$ cat src/rtl/byteblast8_pkg.sv
// byteblast8 shared definitions: opcode values, execute-stage FSM states and ALU op selects.
// The opcode always occupies the top OPC_BITS bits of the instruction word.
package byteblast8_pkg;

  localparam int OPC_BITS = 3;

  localparam logic [OPC_BITS-1:0] OP_NOP = 3'b000;
  localparam logic [OPC_BITS-1:0] OP_LD  = 3'b001;
  localparam logic [OPC_BITS-1:0] OP_ADD = 3'b010;
  localparam logic [OPC_BITS-1:0] OP_SUB = 3'b011;
  localparam logic [OPC_BITS-1:0] OP_STR = 3'b100;

  typedef enum logic [2:0] {
    S_IDLE,
    S_FETCH_OP,
    S_LOAD_OP,
    S_STORE,
    S_DONE
  } state_t;

  typedef enum logic [1:0] {
    ALU_PASS,
    ALU_ADD,
    ALU_SUB
  } alu_op_t;

  function automatic alu_op_t alu_op_for(input logic [OPC_BITS-1:0] opc);
    alu_op_t op;
    case (opc)
      OP_ADD:  op = ALU_ADD;
      OP_SUB:  op = ALU_SUB;
      default: op = ALU_PASS;
    endcase
    return op;
  endfunction

endpackage

$ cat src/rtl/exec_alu.sv
// exec_alu: combinational pass/add/sub for the execute stage.
// carry is the bit above the result: carry-out for add, borrow for sub, 0 for pass.
module exec_alu
  import byteblast8_pkg::*;
#(
  parameter int DATA_BITS = 8
) (
  input  logic [DATA_BITS-1:0] a,
  input  logic [DATA_BITS-1:0] b,
  input  alu_op_t              op,
  output logic [DATA_BITS-1:0] result,
  output logic                 carry
);

  logic [DATA_BITS:0] w_sum;

  always_comb begin
    w_sum = {1'b0, b};
    case (op)
      ALU_ADD: w_sum = {1'b0, a} + {1'b0, b};
      ALU_SUB: w_sum = {1'b0, a} - {1'b0, b};
      default: w_sum = {1'b0, b};
    endcase
    result = w_sum[DATA_BITS-1:0];
    carry  = w_sum[DATA_BITS];
  end

endmodule

$ cat src/rtl/exec_unit.sv
// exec_unit: byteblast8 execute stage; runs LD/ADD/STR against ram through an accumulator.
// Define EXEC_SUB_EN to make opcode 011 a SUB instead of an illegal opcode.
module exec_unit
  import byteblast8_pkg::*;
#(
  parameter int ADDRESS_BITS = 5,
  parameter int DATA_BITS    = 8
) (
  input  logic                    clk,
  input  logic                    reset,
  input  logic                    start,
  input  logic [DATA_BITS-1:0]    instr,
  input  logic [DATA_BITS-1:0]    ram_data_in,
  output logic [ADDRESS_BITS-1:0] ram_address,
  output logic                    ram_w_enable,
  output logic [DATA_BITS-1:0]    ram_data_out,
  output logic [DATA_BITS-1:0]    acc,
  output logic                    carry,
  output logic                    busy,
  output logic                    done,
  output logic                    illegal
);

  state_t                  r_state, w_next;
  logic [OPC_BITS-1:0]     r_op, w_opc;
  logic [ADDRESS_BITS-1:0] r_addr, w_addr;
  logic [DATA_BITS-1:0]    r_acc, w_alu_res;
  logic                    r_carry, r_illegal;
  logic                    w_alu_carry, w_legal, w_needs_fetch, w_accept;
  alu_op_t                 w_alu_op;

  assign w_opc    = instr[DATA_BITS-1 -: OPC_BITS];
  assign w_addr   = instr[ADDRESS_BITS-1:0];
  assign w_accept = (r_state == S_IDLE) && start;

  always_comb begin
    w_legal       = 1'b1;
    w_needs_fetch = 1'b0;
    case (w_opc)
      OP_NOP, OP_STR: w_needs_fetch = 1'b0;
      OP_LD, OP_ADD:  w_needs_fetch = 1'b1;
`ifdef EXEC_SUB_EN
      OP_SUB:         w_needs_fetch = 1'b1;
`endif
      default:        w_legal = 1'b0;
    endcase
  end

  always_ff @(posedge clk or negedge reset) begin
    if (!reset) r_state <= S_IDLE;
    else        r_state <= w_next;
  end

  always_comb begin
    w_next       = r_state;
    ram_address  = '0;
    ram_w_enable = 1'b0;
    busy         = 1'b1;
    done         = 1'b0;
    case (r_state)
      S_IDLE: begin
        busy = 1'b0;
        if (start) begin
          if (w_needs_fetch)       w_next = S_FETCH_OP;
          else if (w_opc == OP_STR) w_next = S_STORE;
          else                      w_next = S_DONE;
        end
      end
      S_FETCH_OP: begin
        ram_address = r_addr;
        w_next      = S_LOAD_OP;
      end
      S_LOAD_OP: begin
        ram_address = r_addr;
        w_next      = S_DONE;
      end
      S_STORE: begin
        ram_address  = r_addr;
        ram_w_enable = 1'b1;
        w_next       = S_DONE;
      end
      S_DONE: begin
        done   = 1'b1;
        w_next = S_IDLE;
      end
      default: w_next = S_IDLE;
    endcase
  end

  // Operand is latched at accept so instr may change freely while busy.
  always_ff @(posedge clk or negedge reset) begin
    if (!reset) begin
      r_op      <= OP_NOP;
      r_addr    <= '0;
      r_acc     <= '0;
      r_carry   <= 1'b0;
      r_illegal <= 1'b0;
    end else begin
      if (w_accept) begin
        r_op   <= w_opc;
        r_addr <= w_addr;
        if (!w_legal) r_illegal <= 1'b1;
      end
      if (r_state == S_LOAD_OP) begin
        r_acc <= w_alu_res;
        if (r_op != OP_LD) r_carry <= w_alu_carry;
      end
    end
  end

  assign w_alu_op = alu_op_for(r_op);

  exec_alu #(.DATA_BITS(DATA_BITS)) u_alu (
    .a      (r_acc),
    .b      (ram_data_in),
    .op     (w_alu_op),
    .result (w_alu_res),
    .carry  (w_alu_carry)
  );

  assign acc          = r_acc;
  assign ram_data_out = r_acc;
  assign carry        = r_carry;
  assign illegal      = r_illegal;

endmodule

$ cat config.mk
export PLATFORM = asap7
export DESIGN_NAME = exec_unit
export DESIGN_NICKNAME = d
export VERILOG_FILES = /design/src/rtl/byteblast8_pkg.sv /design/src/rtl/exec_alu.sv /design/src/rtl/exec_unit.sv
export SDC_FILE = /design/constraint.sdc
export NUM_CORES = 1
export LEC_CHECK = 0
export ABC_AREA = 0
export BUFFER_PORTS_ARGS = -buffer_cell BUFx3_ASAP7_75t_R
export CAP_MARGIN = 10
export CORE_UTILIZATION = 57
export CORNER = BC
export CTS_BUF_LIST = BUFx8_ASAP7_75t_R
export DETAILED_ROUTE_END_ITERATION = 8
export HOLD_SLACK_MARGIN = 15.0
export PLACE_DENSITY = 0.84
export SYNTH_ARGS = -nofsm -noshare
export SYNTH_HDL_FRONTEND = slang
export SYNTH_SLANG_ARGS = --single-unit
$ cat constraint.sdc
# times in ps, capacitances in fF
create_clock -name clk -period 360 [get_ports clk]
set_input_delay 18 -clock clk [delete_from_list [all_inputs] [get_ports clk]]
set_output_delay 18 -clock clk [all_outputs]
set_load 1 [all_outputs]
# Word-level counts from Yosys, hierarchy flattened
# Cells that the tools add are included.
# word_totals
inputBits	19
regBits	21
word_cells	43
# classes
bitwise	1
n_reduce_logical	9
addsub	2
muxes	12
n_eq_ne	13
# op_table
operator	n
case mux 9 bit (2 select lines)	1
== test 3 x 2 -> 1 bit (second input constant)	5
adder 8 x 8 -> 9 bit	1
2-to-1 mux 3 bit	3
case mux 3 bit (3 select lines)	1
subtractor 8 x 8 -> 9 bit	1
== test 3 x 1 -> 1 bit (second input constant)	2
== test 3 bit (second input constant)	2
logical NOT 3 bit	2
2-to-1 mux 1 bit	5
2-to-1 mux 5 bit	1
case mux 2 bit (2 select lines)	1
AND reduction 2 bit	2
OR reduction 2 bit	2
OR reduction 4 bit	1
inequality test 3 x 1 -> 1 bit (second input constant)	1
OR reduction 3 bit	1
== test 2 x 1 -> 1 bit (second input constant)	1
== test 2 bit (second input constant)	1
inequality test 2 bit (second input constant)	1
logical AND 1 bit	1
inverter 1 bit	1

# Depth between registers and ports, before layout
# Gate-level depths: netlist of run 1.
# logic_depth
depth_word	6
ltp_mapped	13

# Cells and area by module
# A second synthesis of run 1 with hierarchy kept.
# unflattened
cells_unflattened	202
area_unflattened_um2	26.317
# by_module_without_submodules
module	cells_per_inst	instances	seq_area_each_um2	area_per_inst_um2
exec_unit	111	1	7.961	15.703
exec_alu	91	1	0.000	10.614

# Least setup slack after synthesis of run 1
# No wires, ideal clock.
# synth_timing
path_kind	register -> register
start	register r_op[2]
end	register r_acc[3] (netlist: acc[3])
required_time_ps	344.5
n_path_buf	2
arrival_time_ps	284.9
period_less_slack_ps	300.4
slack_ps	59.6
stages_incl_launch_ff	13
path_cell_list	DFFASRHQNx1 BUFx6f INVx3 OR3x1 BUFx3 AND2x2 XNOR2x2 FAx1 FAx1 XNOR2x2 OR3x1 OA211x2 OAI22x1
# synth_between
elab_chain_cells	4
elab_cells_between_ends	6
classes_between	eq/ne: 4; mux: 2
# synth_rtl
element	line	text
start: declaration	exec_unit.sv:25	logic [OPC_BITS-1:0] r_op, w_opc;
start signal: assignment	exec_unit.sv:100	r_op <= w_opc;
== test 3 x 2 -> 1 bit	byteblast8_pkg.sv:29	case (opc)
case mux 2 bit (2 select lines) (*)	byteblast8_pkg.sv:29	
== test 2 bit / == test 2 x 1 -> 1 bit (equally long branches)	exec_alu.sv:19	case (op)
case mux 9 bit (2 select lines) (*)	exec_alu.sv:19	
end signal: assignment	exec_unit.sv:105	r_acc <= w_alu_res;
end: declaration	exec_unit.sv:27	logic [DATA_BITS-1:0] r_acc, w_alu_res;
# Mark *: on every way between the ends. The rest lies on a longest branch, timed or not.
# A chain may end at the register's enable or synchronous reset.

# Worst setup path in the final report of run 1
# Ends and elaborated chain as after synthesis.

==> metrics.txt, run 1 <==
status completed; Crit Path Class flip-flop to flip-flop; top-area cell type share of the netlist area 26.6%; clock transition at the registers of the reported paths 13 ps; dpl cell area 34.2 um2; worst slack, placed 58.8 ps; synth cell count leaders AO21x1 (25), INVx1 (23), NOR2x1 (23), DFFASRHQNx1 (21), BUFx2 (19); VDD IR-drop max 4350 uV; CP max FO 7; Placer Congestion 0.527; number of global-route vias before repair 2160; Synth area leader DFFASRHQNx1; placed cell count 335; Worst Hold Class input pin to flip-flop; Max stage delay on crit path 62 ps; fraction of layout cells with a size suffix above 1 42.1%; die area 85.4 um2; DR vias 2402; initial cell density of the core 59.3%; Antenna Nets Post-Route 0; Final Net Count 333; Post-Syn Instances 243; Worst setup EP type flip-flop; max-slew violation count 0; synth top area cells DFFASRHQNx1 (27%), AO21x1 (7.3%), NOR2x1 (6.7%); htree depth 1; grt ovf 0; largest net degree at the start of global routing 22; GRT Total Usage 8.83%; Mapped Avg Cell Area 0.123 um2; ant diodes 0; CTS tree built; register area share after synthesis 26.6%; Leak 0.0210 uW; post-DP HPWL 437 um; routed vias/inst 6.62; global-route wire length before repair 994 um; Fin Clk Skew 1.39 ps; Clk Latency, worst-skew pair 35 ps; crit path DAT 325 ps; min setup slack post-route 56.1 ps; post-route insts no fill 363; maximum root-to-sink buffer count 2; DRT Wirelength 605 um; CTS Buf Count 3; max_cap viols 0; Synth async-reset ratio 100%; Chip Height 9.24 um; cell with the most instances after synthesis AO21x1; Yosys warnings 1; First-pass DRT Iterations 4; # resized after CTS 0; post-route minimum period 304 ps; fin crit share 84.4%; worst path cell trace INVx3 > OR3x1 > AND2x2 > XNOR2x2 > FAx1 > FAx1 > XNOR2x2 > OR3x1 > OA211x2 > OAI22x1; Slew @ Worst Pin 70.0 ps; setup TNS 0 ps; Crit path required time 381 ps; Main synth FF type DFFASRHQNx1; Die Width 9.24 um; residual DRC count 0; relative max-transition margin 78.1%; WL/cell 1.67 um; Core Region 50.4 um2; I/O pin cnt 45; unrepaired setup endpoints after global routing no; cell area after layout 36.6 um2; Fin. Hold Viols 0; post-synthesis cell type count 37; Peak Freq 3290 MHz; IO Port Bufs 44; post-synth design cell area 29.9 um2; FP Rows 26; clock sink count 21; Setup-failing EPs final 0; PD cells 20300 nW/um2; Clock Tree Root BUFx8; crit start category flip-flop; synthesized flop and latch total 21; Area growth syn-to-layout 22.3%; CP max-delay cell DFFASRHQNx1; Starting DRT DRC Count 69
## critical path: cells and delay by family (launching register included)
kind / cells / cell delay, ps
fa+ha+maj: 2 / 60
xor+xnor: 2 / 55
simple gates: 3 / 61
buf+inv: 1 / 16
compound gates: 2 / 36
flops: 1 / 62
## cell usage in the layout, fill, tap and decap left out, types with 2 or more instances in the layout
master	netlist	layout
NOR3x1	2	2
FAx1	2	2
OA21x2	17	17
INVx1	23	23
XOR2x2	5	5
AND2x2	7	7
AO21x1	25	25
AO32x1	5	5
NOR2x1	23	23
NAND2x1	14	14
OR2x2	3	3
OAI22x1	2	2
OAI21x1	7	7
OA31x2	2	2
TIEHIx1	1	21
BUFx8	0	3
XNOR2x1	3	3
BUFx3	4	45
MAJx2	3	3
XNOR2x2	11	11
AOI21x1	2	2
OA211x2	4	4
AND3x1	13	13
DFFASRHQNx1	21	21
AO221x1	2	2
OR3x1	11	11
BUFx2	19	24
## per-layer routing
| metal | wire (um) | global-route usage, % | vias up | share of wire (%) |
|---|---|---|---|---|
| M5 | 20 | 2.56 | 0 | 3.3 |
| M6 | 0 | 0 | 0 | 0 |
| M7 | 0 | 0 | - | 0 |
| M3 | 305 | 18.0 | 165 | 50 |
| M4 | 62 | 2.41 | 23 | 10 |
| M1 | - | - | 919 | - |
| M2 | 216 | 19.9 | 1295 | 36 |
## report_power, final
| part | internal, uW | switching (uW) | leakage (uW) |
|---|---|---|---|
| registers | 131 | 54.6 | 0.00244 |
| logic | 271 | 214 | 0.0180 |
| clock network | 39.6 | 32.1 | 0.000522 |
## what timing repair did
action,CTS,global route
endpoints found under the hold margin,34,0
setup buffers,0,0
hold buffers,24,0
## through the flow
stage,total power (uW),hold slack (ps),utilization [%]
floorplan,594,1.10,-
finish,741,15.8,72.5
global placement,659,22.0,67.8
CTS,740,16.0,72.5
global route,767,17.7,72.5
detailed placement,662,22.0,67.8
## logic make-up after synthesis
logic type	synth area share, %
flip-flops	26.6
buffers and inverters	10.4
AND/OR/NAND/NOR	23.7
XOR/XNOR	10.3
AO/OA/AOI/OAI	26.1
adder cells (fa/ha/maj)	2.68
other	0.146
## flip-flops by register name, summed over array words and instances, names as in the netlist
| signal | flops |
|---|---|
| illegal | 1 |
| r_state | 3 |
| acc | 8 |
| r_op | 3 |
| r_addr | 5 |
| carry | 1 |
## final cells by class
| class | instances | area [um2] |
|---|---|---|
| Multi-Input combinational cell | 172 | 18.8 |
| Sequential cell | 21 | 7.96 |
| Timing Repair Buffer | 69 | 5.69 |
| Inverter | 24 | 1.08 |
| Clock buffer | 3 | 0.525 |
| Tie cell | 21 | 0.919 |
| Clock inverter | 1 | 0.0875 |
| Tap cell | 52 | 1.52 |
| Fill cell | 258 | 13.9 |
## final timing paths
path / slack, ps / start / cells past startpoint / endpoint
min in group asynchronous: 25 / reset / 4 / r_addr[3]
worst max register to register: 56 / r_op[2] / 10 / acc[3]
max in group asynchronous: 319 / reset / 4 / acc[4]
worst max-delay path: 56 / r_op[2] / 10 / acc[3]
worst min-delay path: 16 / ram_data_in[2] / 3 / acc[2]
worst min register to register: 48 / illegal / 2 / illegal
(Power assumes the default switching activity.)
==> inputs of run 2 (changes only) <==
==> constraint.sdc (replaced) <==
# times in ps, capacitances in fF
create_clock -name clk -period 290 [get_ports clk]
set_input_delay 14.5 -clock clk [delete_from_list [all_inputs] [get_ports clk]]
set_output_delay 14.5 -clock clk [all_outputs]
set_load 1 [all_outputs]
==> metrics.txt, run 2 (synthesis gave the netlist of run 1 again) <==
routed vias/inst 6.63; Leak 0.0217 uW; placed cell count 340; dpl cell area 34.7 um2; First-pass DRT Iterations 3; VDD IR-drop max 5860 uV; Starting DRT DRC Count 30; I/O pin cnt 45; htree depth 1; Crit path required time 312 ps; cell area after layout 37.5 um2; fin crit share 95.8%; Placer Congestion 0.518; min setup slack post-route 12.2 ps; Core Region 50.4 um2; Area growth syn-to-layout 25.5%; post-DP HPWL 449 um; die area 85.4 um2; DRT M2 WL 213 um; Clk Latency, worst-skew pair 35 ps; PD cells 25400 nW/um2; ant diodes 0; Slew @ Worst Pin 71.4 ps; FP Rows 26; residual DRC count 0; IO Port Bufs 44; fin util 74.4%; Die Width 9.24 um; largest net degree at the start of global routing 22; Fin Clk Skew 1.96 ps; maximum root-to-sink buffer count 2; GRT Total Usage 9.21%; crit start category flip-flop; Worst Hold Class input pin to flip-flop; DRT Wirelength 614 um; status completed; max-slew violation count 0; setup TNS 0 ps; crit path DAT 299 ps; fraction of layout cells with a size suffix above 1 44.1%; CTS Buf Count 3; Antenna Nets Post-Route 0; post-route minimum period 278 ps; DR vias 2481; clock transition at the registers of the reported paths 13 ps; most frequent cells in the layout BUFx3 (50), BUFx2 (30), AO21x1 (25); Worst setup EP type flip-flop; routed wl M3 310 um; unrepaired setup endpoints after global routing no; number of global-route vias before repair 2294; # resized after CTS 0; Fin. Hold Viols 0; max FFs per register 8; # Post-CTS Setup Buffers 0; Chip Height 9.24 um; CTS tree built; post-route insts no fill 374; WL/cell 1.64 um; max_cap viols 0; worst slack, placed 9.33 ps; DR WL M4 67 um; Peak Freq 3600 MHz; global-route wire length before repair 1040 um; relative max-transition margin 77.7%; Final Net Count 344; CP max FO 3; most common cell after layout, fill and taps aside BUFx3; clock sink count 21; Setup-failing EPs final 0; Clock Tree Root BUFx8; Crit Path Class flip-flop to flip-flop; initial cell density of the core 59.3%; grt ovf 0
run 2: cell count changes in the layout (fill, tap and decap cells not counted), sizes merged:
cell	previous run	this run
BUF	72	83
run 2: cell type report:
type / instances / area (um2)
fillers: 245 / 12.9
flip-flops and latches: 21 / 7.96
tie cells: 21 / 0.919
clock inverters: 1 / 0.0875
well taps: 52 / 1.52
repair buffers: 80 / 6.56
multi-input cells: 172 / 18.9
clock buffers: 3 / 0.525
inverters: 24 / 1.11
run 2: timing repair:
| action | 4_1_cts | 5_1_grt |
|---|---|---|
| hold endpoints to repair | 38 | 0 |
| endpoints found under the setup margin | 0 | 1 |
| hold buffers | 30 | 0 |
run 2: report_power, final:
group          internal [uW]  total (uW)  switching [uW]
registers                162         216            53.7
clock network           49.2        89.8            40.7
logic                    357         646             289
run 2: final timing paths:
check	cells past startpoint	slack (ps)	end	start
max	10	12	acc[3]	r_op[2]
min	5	16	r_state[2]	start
max reg2reg	10	12	acc[3]	r_op[2]
min reg2reg	2	47	illegal	illegal
max in group asynchronous	4	252	r_state[2]	reset
min in group asynchronous	4	22	acc[4]	reset
run 2: metrics by stage:
| stage | power [uW] | hold slack [ps] |
|---|---|---|
| 3_5_place_dp | 843 | 18.5 |
| 2_1_floorplan | 742 | -2.40 |
| 5_1_grt | 985 | 17.0 |
| 4_1_cts | 949 | 16.3 |
| 3_3_place_gp | 836 | 18.7 |
| 6_report | 952 | 16.4 |
run 2: critical path: stages, from the launching register on:
cell and delay, ps:
DFFASRHQNx1 52, INVx5 6, OR3x1 24, AND2x4 16, XNOR2x2 21, FAx1 22, FAx1 36, XNOR2x2 31
OR3x1 18, OA211x2 28, OAI22x1 9
run 2: metal layers:
layer  share of wire (%)  global-route usage [%]
M2                    35                    19.7
M3                    50                    19.2
M4                    11                    2.64
M5                   3.7                    3.11
M6                     0                       0
M7                     0                       0
==> inputs of run 3 (changes only) <==
--- a/config.mk
+++ b/config.mk
@@ -8,12 +8,15 @@
 export ABC_AREA = 0
 export BUFFER_PORTS_ARGS = -buffer_cell BUFx3_ASAP7_75t_R
 export CAP_MARGIN = 10
+export CORE_ASPECT_RATIO = 0.75
 export CORE_UTILIZATION = 57
 export CORNER = BC
 export CTS_BUF_LIST = BUFx8_ASAP7_75t_R
 export DETAILED_ROUTE_END_ITERATION = 8
 export HOLD_SLACK_MARGIN = 15.0
-export PLACE_DENSITY = 0.84
+export PLACE_DENSITY = 0.85
 export SYNTH_ARGS = -nofsm -noshare
 export SYNTH_HDL_FRONTEND = slang
+export SYNTH_HIERARCHICAL = 1
+export SYNTH_MINIMUM_KEEP_SIZE = 0
 export SYNTH_SLANG_ARGS = --single-unit
==> metrics.txt, run 3 <==
Fin Clk Skew 1.60 ps; post-synthesis cell type count 39; top-area cell type share of the netlist area 30.2%; worst hold stages 4; GRT Total Usage 8.35%; routed vias/inst 6.20; CTS tree built; fraction of layout cells with a size suffix above 1 52.3%; number of global-route vias before repair 1946; cell with the most instances after synthesis INVx1; post-synth design cell area 26.3 um2; Clock Tree Root BUFx8; Mapped Avg Cell Area 0.130 um2; CP max FO 3; DR vias 2108; DRT Wirelength 513 um; r2r startpoint r_op[1]; synth top area cells DFFASRHQNx1 (30%), XNOR2x2 (7.3%), NOR2x1 (7.0%); unrepaired setup endpoints after global routing yes; Synth area leader DFFASRHQNx1; Core Region 44.1 um2; Worst setup EP type flip-flop; Worst Hold Path EP r_state[0]; Final Net Count 320; Fin. Hold Viols 0; WL/cell 1.51 um; r2r worst-path depth 14; Antenna Nets Post-Route 0; Hold WS 16.0 ps; grt ovf 0; Crit Path Class flip-flop to flip-flop; Peak Freq 3310 MHz; Clk Latency, worst-skew pair 35 ps; fin util 78.9%; status complete, but fails checks; relative max-transition margin 77.9%; htree depth 1; FP Rows 21; initial cell density of the core 59.7%; CTS Buf Count 3; Setup-failing EPs final 3; post-route minimum period 302 ps; crit start category flip-flop; cell area after layout 34.8 um2; Worst Hold Class input pin to flip-flop; PD cells 25400 nW/um2; clock transition at the registers of the reported paths 12 ps; post-DP HPWL 383 um; setup slack, reg-to-reg -12 ps; I/O pin cnt 45; max-slew violation count 0; most frequent cells in the layout BUFx3 (64), INVx1 (24), BUFx2 (22); die area 77.6 um2; residual DRC count 0; Post-Syn Instances 202; crit path DAT 323 ps; Synth async-reset ratio 100%; VDD IR-drop max 8450 uV; Slew @ Worst Pin 70.6 ps; max_cap viols 0; clock sink count 21; Crit path required time 311 ps; First-pass DRT Iterations 2; fin crit share 104%; power consumption 885 uW; IO Port Bufs 44; Leak 0.0210 uW; largest net degree at the start of global routing 22; Die Width 9.85 um; synthesized flop and latch total 21; synth cell count leaders INVx1 (26), DFFASRHQNx1 (21), NOR2x1 (21), AO21x1 (19), XNOR2x2 (12); maximum root-to-sink buffer count 2; RR Endpoint carry; Chip Height 7.89 um; setup TNS -24.1 ps; Placer Congestion 0.505; register area share after synthesis 30.2%; hold_sp instr[7]; max FFs per register 8; Starting DRT DRC Count 58; dpl cell area 32.2 um2; failing checks setup timing; min setup slack post-route -12.2 ps; ant diodes 0; Main synth FF type DFFASRHQNx1; Yosys warnings 33; Area growth syn-to-layout 32.2%; global-route wire length before repair 833 um; most common cell after layout, fill and taps aside BUFx3
-- run 3: cell count changes after synthesis, moves of 6 or more --
cell / delta
AO21x2: +6
OA21x2: -6
AO21x1: -6
BUFx2: -10
OR3x1: -9
AND3x1: -6
-- run 3: cell families (layout without fill, tap and decap cells) --
kind of cell    count (synthesis)  after routing  synth area share [%]
fa+ha+maj                       7              7                  4.04
simple gates                   62             62                  22.0
flops                          21             21                  30.2
xor+xnor                       20             20                  12.4
buf+inv                        42            118                  10.9
other cells                     1             21                 0.166
compound gates                 49             49                  20.2
-- run 3: power by group --
| part | internal [uW] | switching, uW |
|---|---|---|
| registers | 151 | 31.5 |
| logic | 356 | 262 |
| clock network | 48.1 | 35.2 |
| total | 556 | 329 |
-- run 3: through the flow --
step / setup WS, ps / std cells
6_report: -12.2 / 340
5_1_grt: -19.6 / 340
4_1_cts: -10.2 / 338
3_5_place_dp: -9.46 / 311
3_3_place_gp: -3.38 / 311
2_1_floorplan: -16.2 / 222
-- run 3: worst max-delay path: stages, from the launching register on --
cell and delay [ps]:
DFFASRHQNx1 46, INVx2 12, AND3x2 24, INVx2 8, NAND2x2 11, NAND2x1 7
XNOR2x2 20, FAx1 26, MAJx2 25, AOI221x1 13, OR5x1 38, AO21x1 19
OAI21x1 6, OA211x2 20, AO21x1 12
-- run 3: worst max path at each step --
stage,slack [ps],to,depth (start not counted),startpoint
after global routing,-20,acc[7],15,r_op[1]
after CTS,-10,carry,13,r_op[0]
after detailed placement,-9,carry,13,r_op[0]
final,-12,carry,14,r_op[1]
after floorplan,-16,carry,14,r_op[0]
after global placement,-3,carry,13,r_op[0]
-- run 3: metal layers --
metal	wire (um)	part of all wire [%]	global-route usage, %	vias up
M7	0	0	0	-
M6	0	0	0	0
M5	27	5.3	2.95	0
M4	50	9.7	3.18	30
M3	243	47	16.2	122
M2	191	37	18.6	1141
M1	-	-	-	815
-- run 3: timing repair --
action                     in CTS  in global routing
gates resized for setup         1                  2
hold buffers                   22                  0
pin swaps                       1                  1
setup buffers                   1                  2
hold endpoints to repair       34                  0
gates cloned                    0                  0
setup endpoints to repair       3                  5
-- run 3: final cells by class --
class | count | area (um2)
timing repair buffer | 86 | 7.20
tap | 42 | 1.22
clock buffer | 3 | 0.525
multi-input combinational | 138 | 15.6
inverter | 28 | 1.28
fill | 205 | 9.29
sequential | 21 | 7.96
tie | 21 | 0.919
clock inverter | 1 | 0.0583
